## src/rtl/mem_port_arbiter_if.sv

```systemverilog
// Requester-side bundle of the memory port arbiter: the instruction-fetch
// read channel and the data-stage read/write channel, each with a request
// handshake and a one-cycle response pulse.
interface mem_port_arbiter_if;
    logic        if_req_valid;
    logic [31:0] if_req_addr;
    logic        if_req_ready;
    logic        if_resp_valid;
    logic [31:0] if_resp_data;

    logic        d_req_valid;
    logic        d_req_we;
    logic [31:0] d_req_addr;
    logic [31:0] d_req_wdata;
    logic        d_req_ready;
    logic        d_resp_valid;
    logic [31:0] d_resp_data;

    // Pipeline side: issues requests, consumes responses.
    modport master (
        output if_req_valid, if_req_addr,
        input  if_req_ready, if_resp_valid, if_resp_data,
        output d_req_valid, d_req_we, d_req_addr, d_req_wdata,
        input  d_req_ready, d_resp_valid, d_resp_data
    );

    // Arbiter side: accepts requests, produces responses.
    modport slave (
        input  if_req_valid, if_req_addr,
        output if_req_ready, if_resp_valid, if_resp_data,
        input  d_req_valid, d_req_we, d_req_addr, d_req_wdata,
        output d_req_ready, d_resp_valid, d_resp_data
    );
endinterface

```

## src/rtl/mem_port_arbiter.sv

```systemverilog
// Shares one single-port memory between instruction fetch and the data
// stage. Data normally wins; a pending fetch is forced through after
// STARVE_LIMIT consecutive data grants. Reads take one capture cycle and
// respond with a registered one-cycle pulse; writes complete in the
// accept cycle.
module mem_port_arbiter #(
    parameter int STARVE_LIMIT = 4,
    parameter int CNT_W        = 3
) (
    input  logic                     clk,
    input  logic                     rst,
    mem_port_arbiter_if.slave        bus,
    output logic                     write_enabled,
    output logic [31:0]              addr,
    output logic [31:0]              w_data,
    input  logic [31:0]              r_data,
    output logic                     misalign_err
);
    localparam logic [CNT_W-1:0] LIMIT = CNT_W'(STARVE_LIMIT);

    typedef enum logic [0:0] {IDLE, CAPTURE} state_t;

    state_t           state_reg, state_next;
    logic [CNT_W-1:0] cnt_reg, cnt_next;
    logic             winner_d_reg, winner_d_next;   // 1 = data read in flight
    logic             mis_rd_reg, mis_rd_next;       // in-flight read was misaligned
    logic             if_resp_valid_reg, d_resp_valid_reg;
    logic [31:0]      if_resp_data_reg, d_resp_data_reg;
    logic             misalign_reg;

    logic             grant_d, grant_f, accept, mis, is_write;
    logic [31:0]      sel_addr;

    // Arbitration, memory-port drive and next-state decode.
    always_comb begin
        grant_d       = 1'b0;
        grant_f       = 1'b0;
        state_next    = IDLE;
        winner_d_next = winner_d_reg;
        mis_rd_next   = mis_rd_reg;
        cnt_next      = cnt_reg;

        if (!rst && state_reg == IDLE) begin
            grant_d = bus.d_req_valid && !(bus.if_req_valid && cnt_reg == LIMIT);
            grant_f = bus.if_req_valid && !grant_d;
        end

        accept   = grant_d || grant_f;
        sel_addr = grant_d ? bus.d_req_addr : bus.if_req_addr;
        mis      = accept && (sel_addr[1:0] != 2'b00);
        is_write = grant_d && bus.d_req_we;

        write_enabled = is_write && !mis;
        addr          = (accept && !mis) ? sel_addr : 32'd0;
        w_data        = write_enabled ? bus.d_req_wdata : 32'd0;

        // Reads (misaligned ones included) go through the capture cycle.
        if (accept && !is_write) begin
            state_next    = CAPTURE;
            winner_d_next = grant_d;
            mis_rd_next   = mis;
        end

        // Counter tracks data grants taken while fetch is waiting.
        if (!bus.if_req_valid || grant_f) begin
            cnt_next = '0;
        end else if (grant_d && cnt_reg != LIMIT) begin
            cnt_next = cnt_reg + 1'b1;
        end
    end

    assign bus.d_req_ready   = grant_d;
    assign bus.if_req_ready  = grant_f;
    assign bus.if_resp_valid = if_resp_valid_reg;
    assign bus.if_resp_data  = if_resp_data_reg;
    assign bus.d_resp_valid  = d_resp_valid_reg;
    assign bus.d_resp_data   = d_resp_data_reg;
    assign misalign_err      = misalign_reg;

    // State, counter and response registers; capture r_data for the winner.
    always_ff @(posedge clk) begin
        if (rst) begin
            state_reg         <= IDLE;
            cnt_reg           <= '0;
            winner_d_reg      <= 1'b0;
            mis_rd_reg        <= 1'b0;
            if_resp_valid_reg <= 1'b0;
            d_resp_valid_reg  <= 1'b0;
            if_resp_data_reg  <= 32'd0;
            d_resp_data_reg   <= 32'd0;
            misalign_reg      <= 1'b0;
        end else begin
            state_reg         <= state_next;
            cnt_reg           <= cnt_next;
            winner_d_reg      <= winner_d_next;
            mis_rd_reg        <= mis_rd_next;
            if_resp_valid_reg <= 1'b0;
            d_resp_valid_reg  <= 1'b0;
            if (mis) begin
                misalign_reg <= 1'b1;
            end
            if (state_reg == CAPTURE) begin
                if (winner_d_reg) begin
                    d_resp_valid_reg <= 1'b1;
                    d_resp_data_reg  <= mis_rd_reg ? 32'd0 : r_data;
                end else begin
                    if_resp_valid_reg <= 1'b1;
                    if_resp_data_reg  <= mis_rd_reg ? 32'd0 : r_data;
                end
            end
        end
    end
endmodule

```

## src/flat_wrapper.sv

```systemverilog
// flat-port wrapper written by rule: the top's interface ports become plain ports
module mem_port_arbiter_flat 
#(
    parameter int STARVE_LIMIT = 4,
    parameter int CNT_W        = 3
)
  (clk, rst, write_enabled, addr, w_data, r_data, misalign_err, bus_if_req_valid, bus_if_req_addr, bus_if_req_ready, bus_if_resp_valid, bus_if_resp_data, bus_d_req_valid, bus_d_req_we, bus_d_req_addr, bus_d_req_wdata, bus_d_req_ready, bus_d_resp_valid, bus_d_resp_data);
  mem_port_arbiter_if bus_i ();
  input  logic clk;
  input  logic rst;
  output logic write_enabled;
  output logic [31:0] addr;
  output logic [31:0] w_data;
  input  logic [31:0] r_data;
  output logic misalign_err;
  input wire logic [$bits(bus_i.if_req_valid)-1:0] bus_if_req_valid;
  input wire logic [$bits(bus_i.if_req_addr)-1:0] bus_if_req_addr;
  output wire logic [$bits(bus_i.if_req_ready)-1:0] bus_if_req_ready;
  output wire logic [$bits(bus_i.if_resp_valid)-1:0] bus_if_resp_valid;
  output wire logic [$bits(bus_i.if_resp_data)-1:0] bus_if_resp_data;
  input wire logic [$bits(bus_i.d_req_valid)-1:0] bus_d_req_valid;
  input wire logic [$bits(bus_i.d_req_we)-1:0] bus_d_req_we;
  input wire logic [$bits(bus_i.d_req_addr)-1:0] bus_d_req_addr;
  input wire logic [$bits(bus_i.d_req_wdata)-1:0] bus_d_req_wdata;
  output wire logic [$bits(bus_i.d_req_ready)-1:0] bus_d_req_ready;
  output wire logic [$bits(bus_i.d_resp_valid)-1:0] bus_d_resp_valid;
  output wire logic [$bits(bus_i.d_resp_data)-1:0] bus_d_resp_data;
  assign bus_i.if_req_valid = bus_if_req_valid;
  assign bus_i.if_req_addr = bus_if_req_addr;
  assign bus_if_req_ready = bus_i.if_req_ready;
  assign bus_if_resp_valid = bus_i.if_resp_valid;
  assign bus_if_resp_data = bus_i.if_resp_data;
  assign bus_i.d_req_valid = bus_d_req_valid;
  assign bus_i.d_req_we = bus_d_req_we;
  assign bus_i.d_req_addr = bus_d_req_addr;
  assign bus_i.d_req_wdata = bus_d_req_wdata;
  assign bus_d_req_ready = bus_i.d_req_ready;
  assign bus_d_resp_valid = bus_i.d_resp_valid;
  assign bus_d_resp_data = bus_i.d_resp_data;
  mem_port_arbiter #(.STARVE_LIMIT(STARVE_LIMIT), .CNT_W(CNT_W)) u_core (.clk(clk), .rst(rst), .bus(bus_i), .write_enabled(write_enabled), .addr(addr), .w_data(w_data), .r_data(r_data), .misalign_err(misalign_err));
endmodule
```

## config.mk

```make
export PLATFORM = asap7
export DESIGN_NAME = mem_port_arbiter_flat
export DESIGN_NICKNAME = d
export VERILOG_FILES = /design/src/rtl/mem_port_arbiter_if.sv /design/src/rtl/mem_port_arbiter.sv /design/src/flat_wrapper.sv
export SDC_FILE = /design/constraint.sdc
export NUM_CORES = 1
export LEC_CHECK = 0
export BUFFER_PORTS_ARGS = -buffer_cell BUFx2_ASAP7_75t_R
export CORE_MARGIN = 2.5
export CORE_UTILIZATION = 35
export CORNER = TC
export DETAILED_ROUTE_END_ITERATION = 10
export GPL_TIMING_DRIVEN = 0
export PLACE_DENSITY = 0.73
export SLEW_MARGIN = 25
export SYNTH_ARGS = -nofsm -noshare
export SYNTH_HDL_FRONTEND = slang
export SYNTH_SLANG_ARGS = --single-unit
```

## constraint.sdc

```tcl
# times in ps, capacitances in fF
create_clock -name clk -period 250 [get_ports clk]
set_clock_uncertainty 5 [all_clocks]
set_input_delay 0 -clock clk [delete_from_list [all_inputs] [get_ports clk]]
set_output_delay 0 -clock clk [all_outputs]
set_load 1 [all_outputs]
```

==> results.cfg, run 1 <==
[placement]
place_congestion = 0.5783
placedInstanceArea_um2 = 83.31
dp_hpwl_um = 1846
io_buffers = 264
pre_cts_ws_ps = -15.38

[power]
switching_share = 0.2671
p_total_mw = 0.8471
power_density_nw_per_um2 = 8539
p_int_mw = 0.6207
power.combinational.fraction = 0.279
ir_drop_v = 0.002614
p_sw_mw = 0.2263
pwr-share-seq = 0.441
p_leak_nw = 114.0
p_clk_frac = 0.280

[routing]
drt-initial-drc-count = 109
wl_um = 2429
post-route-drc-count = 0
vias = 6362
vias_per_cell = 6.048
dr.pass1.iters = 4
ant_nets = 0
wire_per_inst_um = 2.309

[worst_setup_path]
path_class = flip-flop to primary output
cp-end-kind = primary output
crit_fanout = 6
cp.arrival_ps = 315
startpoint_type = flip-flop
crit_required_ps = 245

[die]
dieArea_um2 = 332.2
core.rowCount = 48
coreArea_um2 = 170.8
initial_core_util = 0.3585
boundaryPins = 267
die-width_um = 18.23
die_h_um = 18.23

[timing]
setup_viol = 65
slew_headroom = 0.8590
timing.final.ws_setup_ps = -69.75
rsz0062_at_grt = true
layout_min_cycle_time_ps = 319.7
hold_viol = 0
clock.fmax_ghz = 3.127
slew_viol_final = 0
fin_crit_sh = 1.279
worst_pin_slew_ps = 45.13

[grt]
grt.busiest_layer = M3
gr-usage-all-layers = 0.08397
grt_pass1_vias = 6142
use_m4 = 0.09932
grtUsagem2 = 0.1375
gr-usage-m3 = 0.1509
overflow = 0
grt_pass1_wl_um = 3459
grt_max_degree = 12

[synthesis]
synth_cell_type_count = 28
synth_comb_area_leader = simple AND/OR/NAND/NOR gates
syn_area_per_cell_um2 = 0.1113
synth_xor_xnor_area_share = 0.002620
yosysWarnings = 1
netlist_top_cells_area = DFFHQNx1 (35%), AO21x1 (14%), AND3x1 (14%)
async_flop_share = 0
synth-simple-area-share = 0.3189
synthFlopType = DFFHQNx1
ys_ff_latch = 73
syn_area_um2 = 61.22
synth_common_cells = AO21x1 (98), AND3x1 (97), DFFHQNx1 (73), INVx1 (73), AND2x2 (59)
synth_most_common_cell = AO21x1
synth_top_area_share = 0.3477
seq_area_frac_synth = 0.3477
synthCells = 550
synth_compound_area_frac = 0.2122
synth_area_leader_cell = DFFHQNx1
synth-adder-area-share = 0

[clock_tree]
clockBufferDepth = 2
cts-root-buf = BUFx4
htreeDepth = 3
cts_buffers = 9
clkSlewWorstSetupHoldPaths_ps = 24
clock_latency_ps = 62
cts_sinks = 73
cts_tree = done

[cells_and_area]
fin_nets = 1084
antenna_cells = 0
area_growth_pct = 62.04
post-route-util = 0.5809
fin_area_um2 = 99.20
drive_above_1_share = 0.5962

[status]
violations = setup timing
status = finished with violations

[worst_hold_path]
hp-class = input port to flip-flop

[run]
maxCapViolCount = 0
-- per-stage QoR --
| step | instances | hold slack [ps] | TNS, ps |
|---|---|---|---|
| after floorplan | 551 | -7.590 | 0 |
| after global placement | 911 | 22.26 | -796.1 |
| after detailed placement | 911 | 22.50 | -817.1 |
| after CTS | 1042 | 0.1437 | -4049 |
| after global routing | 1052 | 0.2793 | -4982 |
| final | 1052 | 1.973 | -4217 |
-- power groups by stage --
stage / registers [mW] / logic (mW) / clock network (mW)
floorplan: 0.387 / 0.117 / 0
global placement: 0.388 / 0.194 / 0
detailed placement: 0.388 / 0.195 / 0
CTS: 0.373 / 0.232 / 0.239
global route: 0.374 / 0.247 / 0.250
finish: 0.373 / 0.236 / 0.238
-- path summary, 6_finish.rpt --
path | depth (start not counted) | to | slack [ps] | startpoint
setup reg to reg | 8 | u_core.mis_rd_reg$_SDFFE_PP0P_ | -5 | u_core.cnt_reg[2]$_SDFFE_PP0P_
hold / removal | 5 | u_core.bus.d_resp_data[12]$_SDFFE_PP0P_ | 2 | r_data[12]
hold reg to reg | 2 | u_core.bus.d_resp_data[19]$_SDFFE_PP0P_ | 60 | u_core.bus.d_resp_data[19]$_SDFFE_PP0P_
setup / recovery | 7 | addr[23] | -70 | u_core.cnt_reg[0]$_SDFFE_PP0P_
-- cell type report --
| cell class | instances | area (um^2) |
|---|---|---|
| timing repair buffer | 390 | 31.83 |
| tie | 2 | 0.08748 |
| tap | 96 | 2.799 |
| buffer | 47 | 4.199 |
| clock inverter | 1 | 0.07290 |
| clock buffer | 15 | 1.662 |
| inverter | 75 | 3.368 |
| sequential | 73 | 21.29 |
| fill | 880 | 71.56 |
| multi-input combinational | 353 | 33.90 |
-- layer usage --
| metal | vias up | routed length (um) |
|---|---|---|
| M7 | - | 0 |
| M6 | 0 | 0 |
| M5 | 0 | 144 |
| M4 | 123 | 561 |
| M3 | 540 | 998 |
| M2 | 3121 | 724 |
| M1 | 2578 | - |
-- what timing repair did --
action,4_1_cts,5_1_grt
pin swaps,4,5
endpoints found under the setup margin,84,124
cloned,4,2
gates resized for setup,133,18
endpoints found under the hold margin,72,7
setup buffers,11,2
hold buffers,100,7
-- cells in the final DEF (no fill, tap or decap), types with 2 or more instances in the layout --
| master | netlist | final |
|---|---|---|
| NAND2x1 | 35 | 34 |
| INVx2 | 1 | 3 |
| BUFx4f | 0 | 5 |
| OA211x2 | 3 | 3 |
| TIELOx1 | 1 | 2 |
| AND3x1 | 97 | 97 |
| AND2x2 | 59 | 39 |
| BUFx10 | 0 | 2 |
| INVx1 | 73 | 71 |
| OA31x2 | 2 | 2 |
| BUFx3 | 3 | 46 |
| DFFHQNx1 | 73 | 73 |
| BUFx6f | 2 | 43 |
| AND2x4 | 9 | 29 |
| OA21x2 | 33 | 33 |
| BUFx2 | 42 | 346 |
| AO21x1 | 98 | 98 |
| NAND2x2 | 1 | 2 |
| OR3x1 | 2 | 2 |
| BUFx4 | 0 | 9 |
| OR2x2 | 3 | 3 |
| NOR2x1 | 4 | 4 |
-- worst max-delay path, cell delays in order (launching register included) --
cell and delay [ps]:
DFFHQNx1 60, BUFx3 24, AND4x1 34, OA211x2 28, OA21x2 38, BUFx6f 26, OA21x2 23, BUFx3 18
-- cells by family (layout without fill, tap and decap cells) --
| kind of cell | after synthesis | after routing |
|---|---|---|
| AO/OA/AOI/OAI | 138 | 138 |
| other | 1 | 2 |
| AND/OR/NAND/NOR | 214 | 214 |
| flip-flops | 73 | 73 |
| buffers and inverters | 123 | 528 |
| XOR/XNOR | 1 | 1 |
(Power assumes the default switching activity.)
==> run 2, diff against run 1 <==
--- a/config.mk
+++ b/config.mk
@@ -8,9 +8,9 @@
 export BUFFER_PORTS_ARGS = -buffer_cell BUFx2_ASAP7_75t_R
 export CORE_MARGIN = 2.5
-export CORE_UTILIZATION = 35
+export CORE_UTILIZATION = 47
 export CORNER = TC
 export DETAILED_ROUTE_END_ITERATION = 10
 export GPL_TIMING_DRIVEN = 0
-export PLACE_DENSITY = 0.73
+export PLACE_DENSITY = 0.91
 export SLEW_MARGIN = 25
 export SYNTH_ARGS = -nofsm -noshare
--- a/constraint.sdc
+++ b/constraint.sdc
@@ -4,3 +4,3 @@
 set_input_delay 0 -clock clk [delete_from_list [all_inputs] [get_ports clk]]
 set_output_delay 0 -clock clk [all_outputs]
-set_load 1 [all_outputs]
+set_load 0.5 [all_outputs]
==> run 2 against run 1 <==
  * The run still ends with setup timing unresolved
  * Fmax rose by 1.5%
  * Routed wire length rose by 7.0%
  * Register-to-register slack improved by 8 ps
  * Non-clock buffer count fell by 21
  * Hold slack lost 0.52 ps
  * Sequential cell count stayed put
  * Cell area fell by 2.0%
  * Utilization up 19 points
  * Cell count fell by 3.3%
  * Count of clock-buffer cells in the layout is 1 higher
  * Clock power increased by 9.7%
  * Critical path type unchanged
  * Critical endpoint is now addr[30]
==> results.cfg, run 2 (synthesized netlist as in run 1, its figures left out) <==
[timing]
hold_ws_ps = 1.457
timing.final.ws_setup_ps = -64.90
slew_viol_final = 0
fin_crit_sh = 1.260
fin_setup_tns_ps = -3892
worst_pin_slew_ps = 73.85
setup_viol = 65
clock.fmax_ghz = 3.176
layout_min_cycle_time_ps = 314.9
hold_viol = 0
rsz0062_at_grt = true
slew_headroom = 0.7692

[cells_and_area]
fin_nets = 1063
stdcell_count = 1017
final_common_cell = BUFx2
drive_above_1_share = 0.5861
layout_common_cells = BUFx2 (330), AO21x1 (98), AND3x1 (97)
post-route-util = 0.7742
area_growth_pct = 58.75
fin_area_um2 = 97.19
antenna_cells = 0

[grt]
grt_pass1_wl_um = 3618
overflow = 0
grt_max_degree = 12
grt_pass1_vias = 6257
gr-usage-all-layers = 0.1096

[status]
violations = setup timing
status = finished with violations

[worst_setup_path]
crit_fanout = 10
path_class = flip-flop to primary output
cp-end-kind = primary output
r2r_cells = 6
startpoint_type = flip-flop
crit_required_ps = 245
cp.arrival_ps = 310

[routing]
dr.pass1.iters = 4
ant_nets = 0
vias = 6609
wire_per_inst_um = 2.555
vias_per_cell = 6.499
drt-initial-drc-count = 247
wl_um = 2598
post-route-drc-count = 0

[power]
p_sw_mw = 0.2223
ir_drop_v = 0.003201
p_int_mw = 0.6417
pwr-share-seq = 0.432
power.combinational.fraction = 0.266
power_density_nw_per_um2 = 8891
p_leak_nw = 111.4
p_clk_frac = 0.302
switching_share = 0.2573
p_total_mw = 0.8641

[clock_tree]
htreeDepth = 3
cts_sinks = 73
cts-root-buf = BUFx4
cts_tree = done
clockBufferDepth = 2
clkSlewWorstSetupHoldPaths_ps = 22
cts_buffers = 9
clock_latency_ps = 62

[die]
initial_core_util = 0.4877
coreArea_um2 = 125.5
boundaryPins = 267
dieArea_um2 = 269.4
die_h_um = 16.41
die-width_um = 16.41
core.rowCount = 41

[placement]
dp_hpwl_um = 1901
placedInstanceArea_um2 = 82.90
dp_cells = 897
pre_cts_ws_ps = -14.01
place_congestion = 0.5926
io_buffers = 264

[worst_hold_path]
hp-class = input port to flip-flop
min_delay_path_depth = 5

[run]
maxCapViolCount = 0
## run 2: critical path: stages (launching register included)
cell and delay (ps):
DFFHQNx1 64, INVx2 16, OA31x2 34, BUFx6f 21
AND2x4 18, OA21x2 28, BUFx6f 24, OA21x2 24
BUFx3 17
## run 2: per-layer routing
| layer | vias to the layer above | GRT usage | share of wire | wire (um) |
|---|---|---|---|---|
| M7 | - | 0 | 0 | 0 |
| M6 | 0 | 0 | 0 | 0 |
| M5 | 2 | 0.03570 | 0.047 | 122 |
| M4 | 115 | 0.1196 | 0.23 | 592 |
| M3 | 693 | 0.2038 | 0.43 | 1129 |
| M2 | 3263 | 0.1851 | 0.29 | 753 |
| M1 | 2536 | - | - | - |
## run 2: timing repair
item | CTS | global route
cloned | 3 | 0
setup endpoints to repair | 68 | 103
setup buffers | 7 | 3
hold buffers | 85 | 6
gates resized for setup | 119 | 27
pin swaps | 16 | 15
endpoints found under the hold margin | 72 | 8
## run 2: final timing paths
check	from	end	slack (ps)
worst max register to register	u_core.winner_d_reg$_SDFFE_PP0P_	u_core.bus.d_resp_data[5]$_SDFFE_PP0P_	3
worst min-delay path	r_data[13]	u_core.bus.if_resp_data[13]$_SDFFE_PP0P_	1
worst max-delay path	u_core.cnt_reg[1]$_SDFFE_PP0P_	addr[30]	-65
worst min register to register	u_core.bus.d_resp_data[16]$_SDFFE_PP0P_	u_core.bus.d_resp_data[16]$_SDFFE_PP0P_	60
## run 2: power by group through the flow
| stage | sequential [mW] | combinational [mW] | clock (mW) |
|---|---|---|---|
| 6_report | 0.374 | 0.230 | 0.261 |
| 5_1_grt | 0.374 | 0.239 | 0.270 |
| 4_1_cts | 0.373 | 0.222 | 0.260 |
| 3_5_place_dp | 0.388 | 0.190 | 0 |
| 3_3_place_gp | 0.388 | 0.188 | 0 |
| 2_1_floorplan | 0.387 | 0.113 | 0 |
## run 2: final cells by class
type                            instances  area (um^2)
Buffer                                 48        4.432
Clock buffer                           16        1.954
Fill cell                             537        28.34
Inverter                               75        3.353
Multi-Input combinational cell        353        33.90
Sequential cell                        73        21.29
Tap cell                               82        2.391
Tie cell                                2      0.08748
Timing Repair Buffer                  368        29.79
==> run 3, diff against run 2 <==
Settings changed: ABC_AREA set to 1, PLACE_DENSITY 0.91 to 0.9.
==> run 3 against run 2 <==
  * Sequential power up 2%
  * Combinational power up 30%
  * Cell area up 2.6%
  * Via count down 1.6%
  * The flow still finishes with violations (setup timing)
  * Cell count up 1.3%
  * Global-route usage down 0.67 points
==> results.cfg, run 3 <==
[status]
status = finished with violations
violations = setup timing

[routing]
ant_nets = 0
post-route-drc-count = 0
wl_um = 2436
vias_per_cell = 6.315
wire_per_inst_um = 2.365
drt-initial-drc-count = 161
m2Wirelength_um = 717
wl_m3_um = 1117
route.m4.wl_um = 307
dr.pass1.iters = 4
vias = 6504

[worst_setup_path]
cp_num_buf_inv = 4
worstPathCellList = BUFx3, NAND2x2, NOR2x1, AOI21x1, BUFx3, NAND3x2, NAND2x2, BUFx6f, NOR3x1, BUFx3
timing.rr.start = u_core.cnt_reg[1]$_SDFFE_PP0P_
slowest_stage = DFFHQNx1
r2r_cells = 13
r2r-end = u_core.mis_rd_reg$_SDFFE_PP0P_
crit_family = buffers and inverters
r2r_slack_ps = -47
cp.arrival_ps = 333
crit_fanout = 6
path_class = flip-flop to primary output
cp-end-kind = primary output
critPathMostFrequentCell = BUFx3
startpoint_type = flip-flop
crit_required_ps = 245
cp_slowest_stage_delay_ps = 56

[synthesis]
async_flop_share = 0
syn_area_per_cell_um2 = 0.1174
synthCells = 543
synth_xor_xnor_area_share = 0.002515
synth_common_cells = INVx1 (112), DFFHQNx1 (73), AOI21x1 (71)
netlist_top_cells_area = DFFHQNx1 (33%), AOI21x1 (13%), AO21x1 (8.9%)
syn_area_um2 = 63.77
synthFlopType = DFFHQNx1
ys_ff_latch = 73
synth-simple-area-share = 0.2389
synth_comb_area_leader = compound AO/OA/AOI/OAI gates
synth_area_leader_cell = DFFHQNx1
synth_top_area_share = 0.3338
seq_area_frac_synth = 0.3338
yosysWarnings = 1
synth_compound_area_frac = 0.2819
synth_most_common_cell = INVx1
synth_cell_type_count = 27
synth-adder-area-share = 0

[placement]
io_buffers = 264
placedInstanceArea_um2 = 85.57
dp_cells = 892
place_congestion = 0.5496
pre_cts_ws_ps = -41.91
dp_hpwl_um = 1834

[worst_hold_path]
min_delay_path_depth = 4
min_to = u_core.bus.d_resp_data[1]$_SDFFE_PP0P_
hp-class = input port to flip-flop
hp-start = r_data[1]

[run]
maxCapViolCount = 0

[cells_and_area]
area_growth_pct = 56.31
antenna_cells = 0
layout_common_cells = BUFx2 (328), INVx1 (108), BUFx3 (73), DFFHQNx1 (73), AOI21x1 (71)
multiInputGateArea_um2 = 34.20
final_common_cell = BUFx2
regArea_um2 = 21.29
fin_area_um2 = 99.68
post-route-util = 0.7571
stdcell_count = 1030
num-fill-cells = 597
drive_above_1_share = 0.5275
fin_nets = 1074

[timing]
layout_min_cycle_time_ps = 337.8
hold_ws_ps = 2.276
timing.final.ws_setup_ps = -87.84
slew_headroom = 0.8094
worst_pin_slew_ps = 60.98
fin_crit_sh = 1.351
slew_viol_final = 0
clock.fmax_ghz = 2.960
hold_viol = 0
setup_viol = 68
fin_setup_tns_ps = -5333
rsz0062_at_grt = true

[clock_tree]
cts_buffers = 9
cts-root-buf = BUFx4
cts_sinks = 73
clockBufferDepth = 2
htreeDepth = 3
clock_latency_ps = 62
cts_tree = done
clkSlewWorstSetupHoldPaths_ps = 24

[power]
power_density_nw_per_um2 = 9032
switching_share = 0.3089
ir_drop_v = 0.005238
pwr-share-seq = 0.424
power.combinational.fraction = 0.332
p_total_mw = 0.9003
p_sw_mw = 0.2781
p_int_mw = 0.6221
p_clk_frac = 0.244
p_leak_nw = 98.48

[die]
initial_core_util = 0.4844
coreArea_um2 = 131.7
core.rowCount = 42
dieArea_um2 = 277.2
die-width_um = 16.65
die_h_um = 16.65
boundaryPins = 267

[grt]
grt_max_degree = 13
gr-usage-all-layers = 0.1029
overflow = 0
grt_pass1_vias = 6411
grt_pass1_wl_um = 3591
-- run 3: cell count changes in the layout (fill, tap and decap cells not counted), sizes merged, moves of 2 or more --
cell | previous run | this run
AOI21 | 1 | 71
AND2 | 68 | 1
AND3 | 98 | 32
INV | 75 | 117
NOR2 | 4 | 41
AO21 | 98 | 65
OA21 | 33 | 1
NOR3 | 1 | 32
OA211 | 3 | 29
BUF | 432 | 442
NAND2 | 36 | 28
NAND3 | 0 | 4
OAI21 | 0 | 3
OA31 | 2 | 0
-- run 3: worst max path at each step --
stage	endpoint	cells after the start	start	slack [ps]
after floorplan	w_data[10]	7	u_core.state_reg$_SDFF_PP0_	4
after global placement	addr[11]	8	u_core.cnt_reg[1]$_SDFFE_PP0P_	-39
after detailed placement	w_data[28]	8	u_core.state_reg$_SDFF_PP0_	-42
after CTS	w_data[28]	10	u_core.cnt_reg[1]$_SDFFE_PP0P_	-82
after global routing	w_data[22]	10	u_core.cnt_reg[1]$_SDFFE_PP0P_	-101
final	w_data[14]	10	u_core.cnt_reg[1]$_SDFFE_PP0P_	-88
-- run 3: per-layer routing --
layer  GRT usage  vias to the layer above  share of wire
M3        0.2011                      520           0.46
M6             0                        0              0
M4       0.05430                      205           0.13
M7             0                        -              0
M5       0.07419                        2           0.12
M2        0.1779                     3244           0.29
M1             -                     2533              -
-- run 3: power groups by stage --
stage	registers (mW)	logic (mW)	clock network, mW
after global routing	0.382	0.312	0.229
after detailed placement	0.396	0.238	0
final	0.381	0.299	0.220
after floorplan	0.395	0.145	0
after global placement	0.396	0.235	0
after CTS	0.381	0.293	0.220
-- run 3: cells by family after synthesis --
logic type,count (synthesis)
buffers and inverters,158
xor gates and xnor gates,1
other,1
and+or+nand+nor,140
AOI/OAI and AO/OA,170
DFF,73
-- run 3: final cells by class --
| cell class | count | share of cell area |
|---|---|---|
| Clock buffer | 12 | 0.01272 |
| Sequential cell | 73 | 0.2135 |
| Tie cell | 2 | 0.0008776 |
| Clock inverter | 4 | 0.003218 |
| Inverter | 113 | 0.05031 |
| Tap cell | 84 | 0.02457 |
| Timing Repair Buffer | 385 | 0.3048 |
| Buffer | 45 | 0.04680 |
| Multi-Input combinational cell | 312 | 0.3431 |
-- run 3: worst min-delay path: stages --
cell and delay (ps):
BUFx2 16, BUFx2 18, AO21x1 19, OA211x2 32
-- run 3: repair_timing --
| action | in CTS | in global routing |
|---|---|---|
| endpoints found under the hold margin | 70 | 3 |
| gates resized for setup | 102 | 11 |
| cloned | 6 | 0 |
| hold buffers | 85 | 3 |
| endpoints found under the setup margin | 94 | 92 |
| setup buffers | 26 | 3 |
| pin swaps | 13 | 5 |
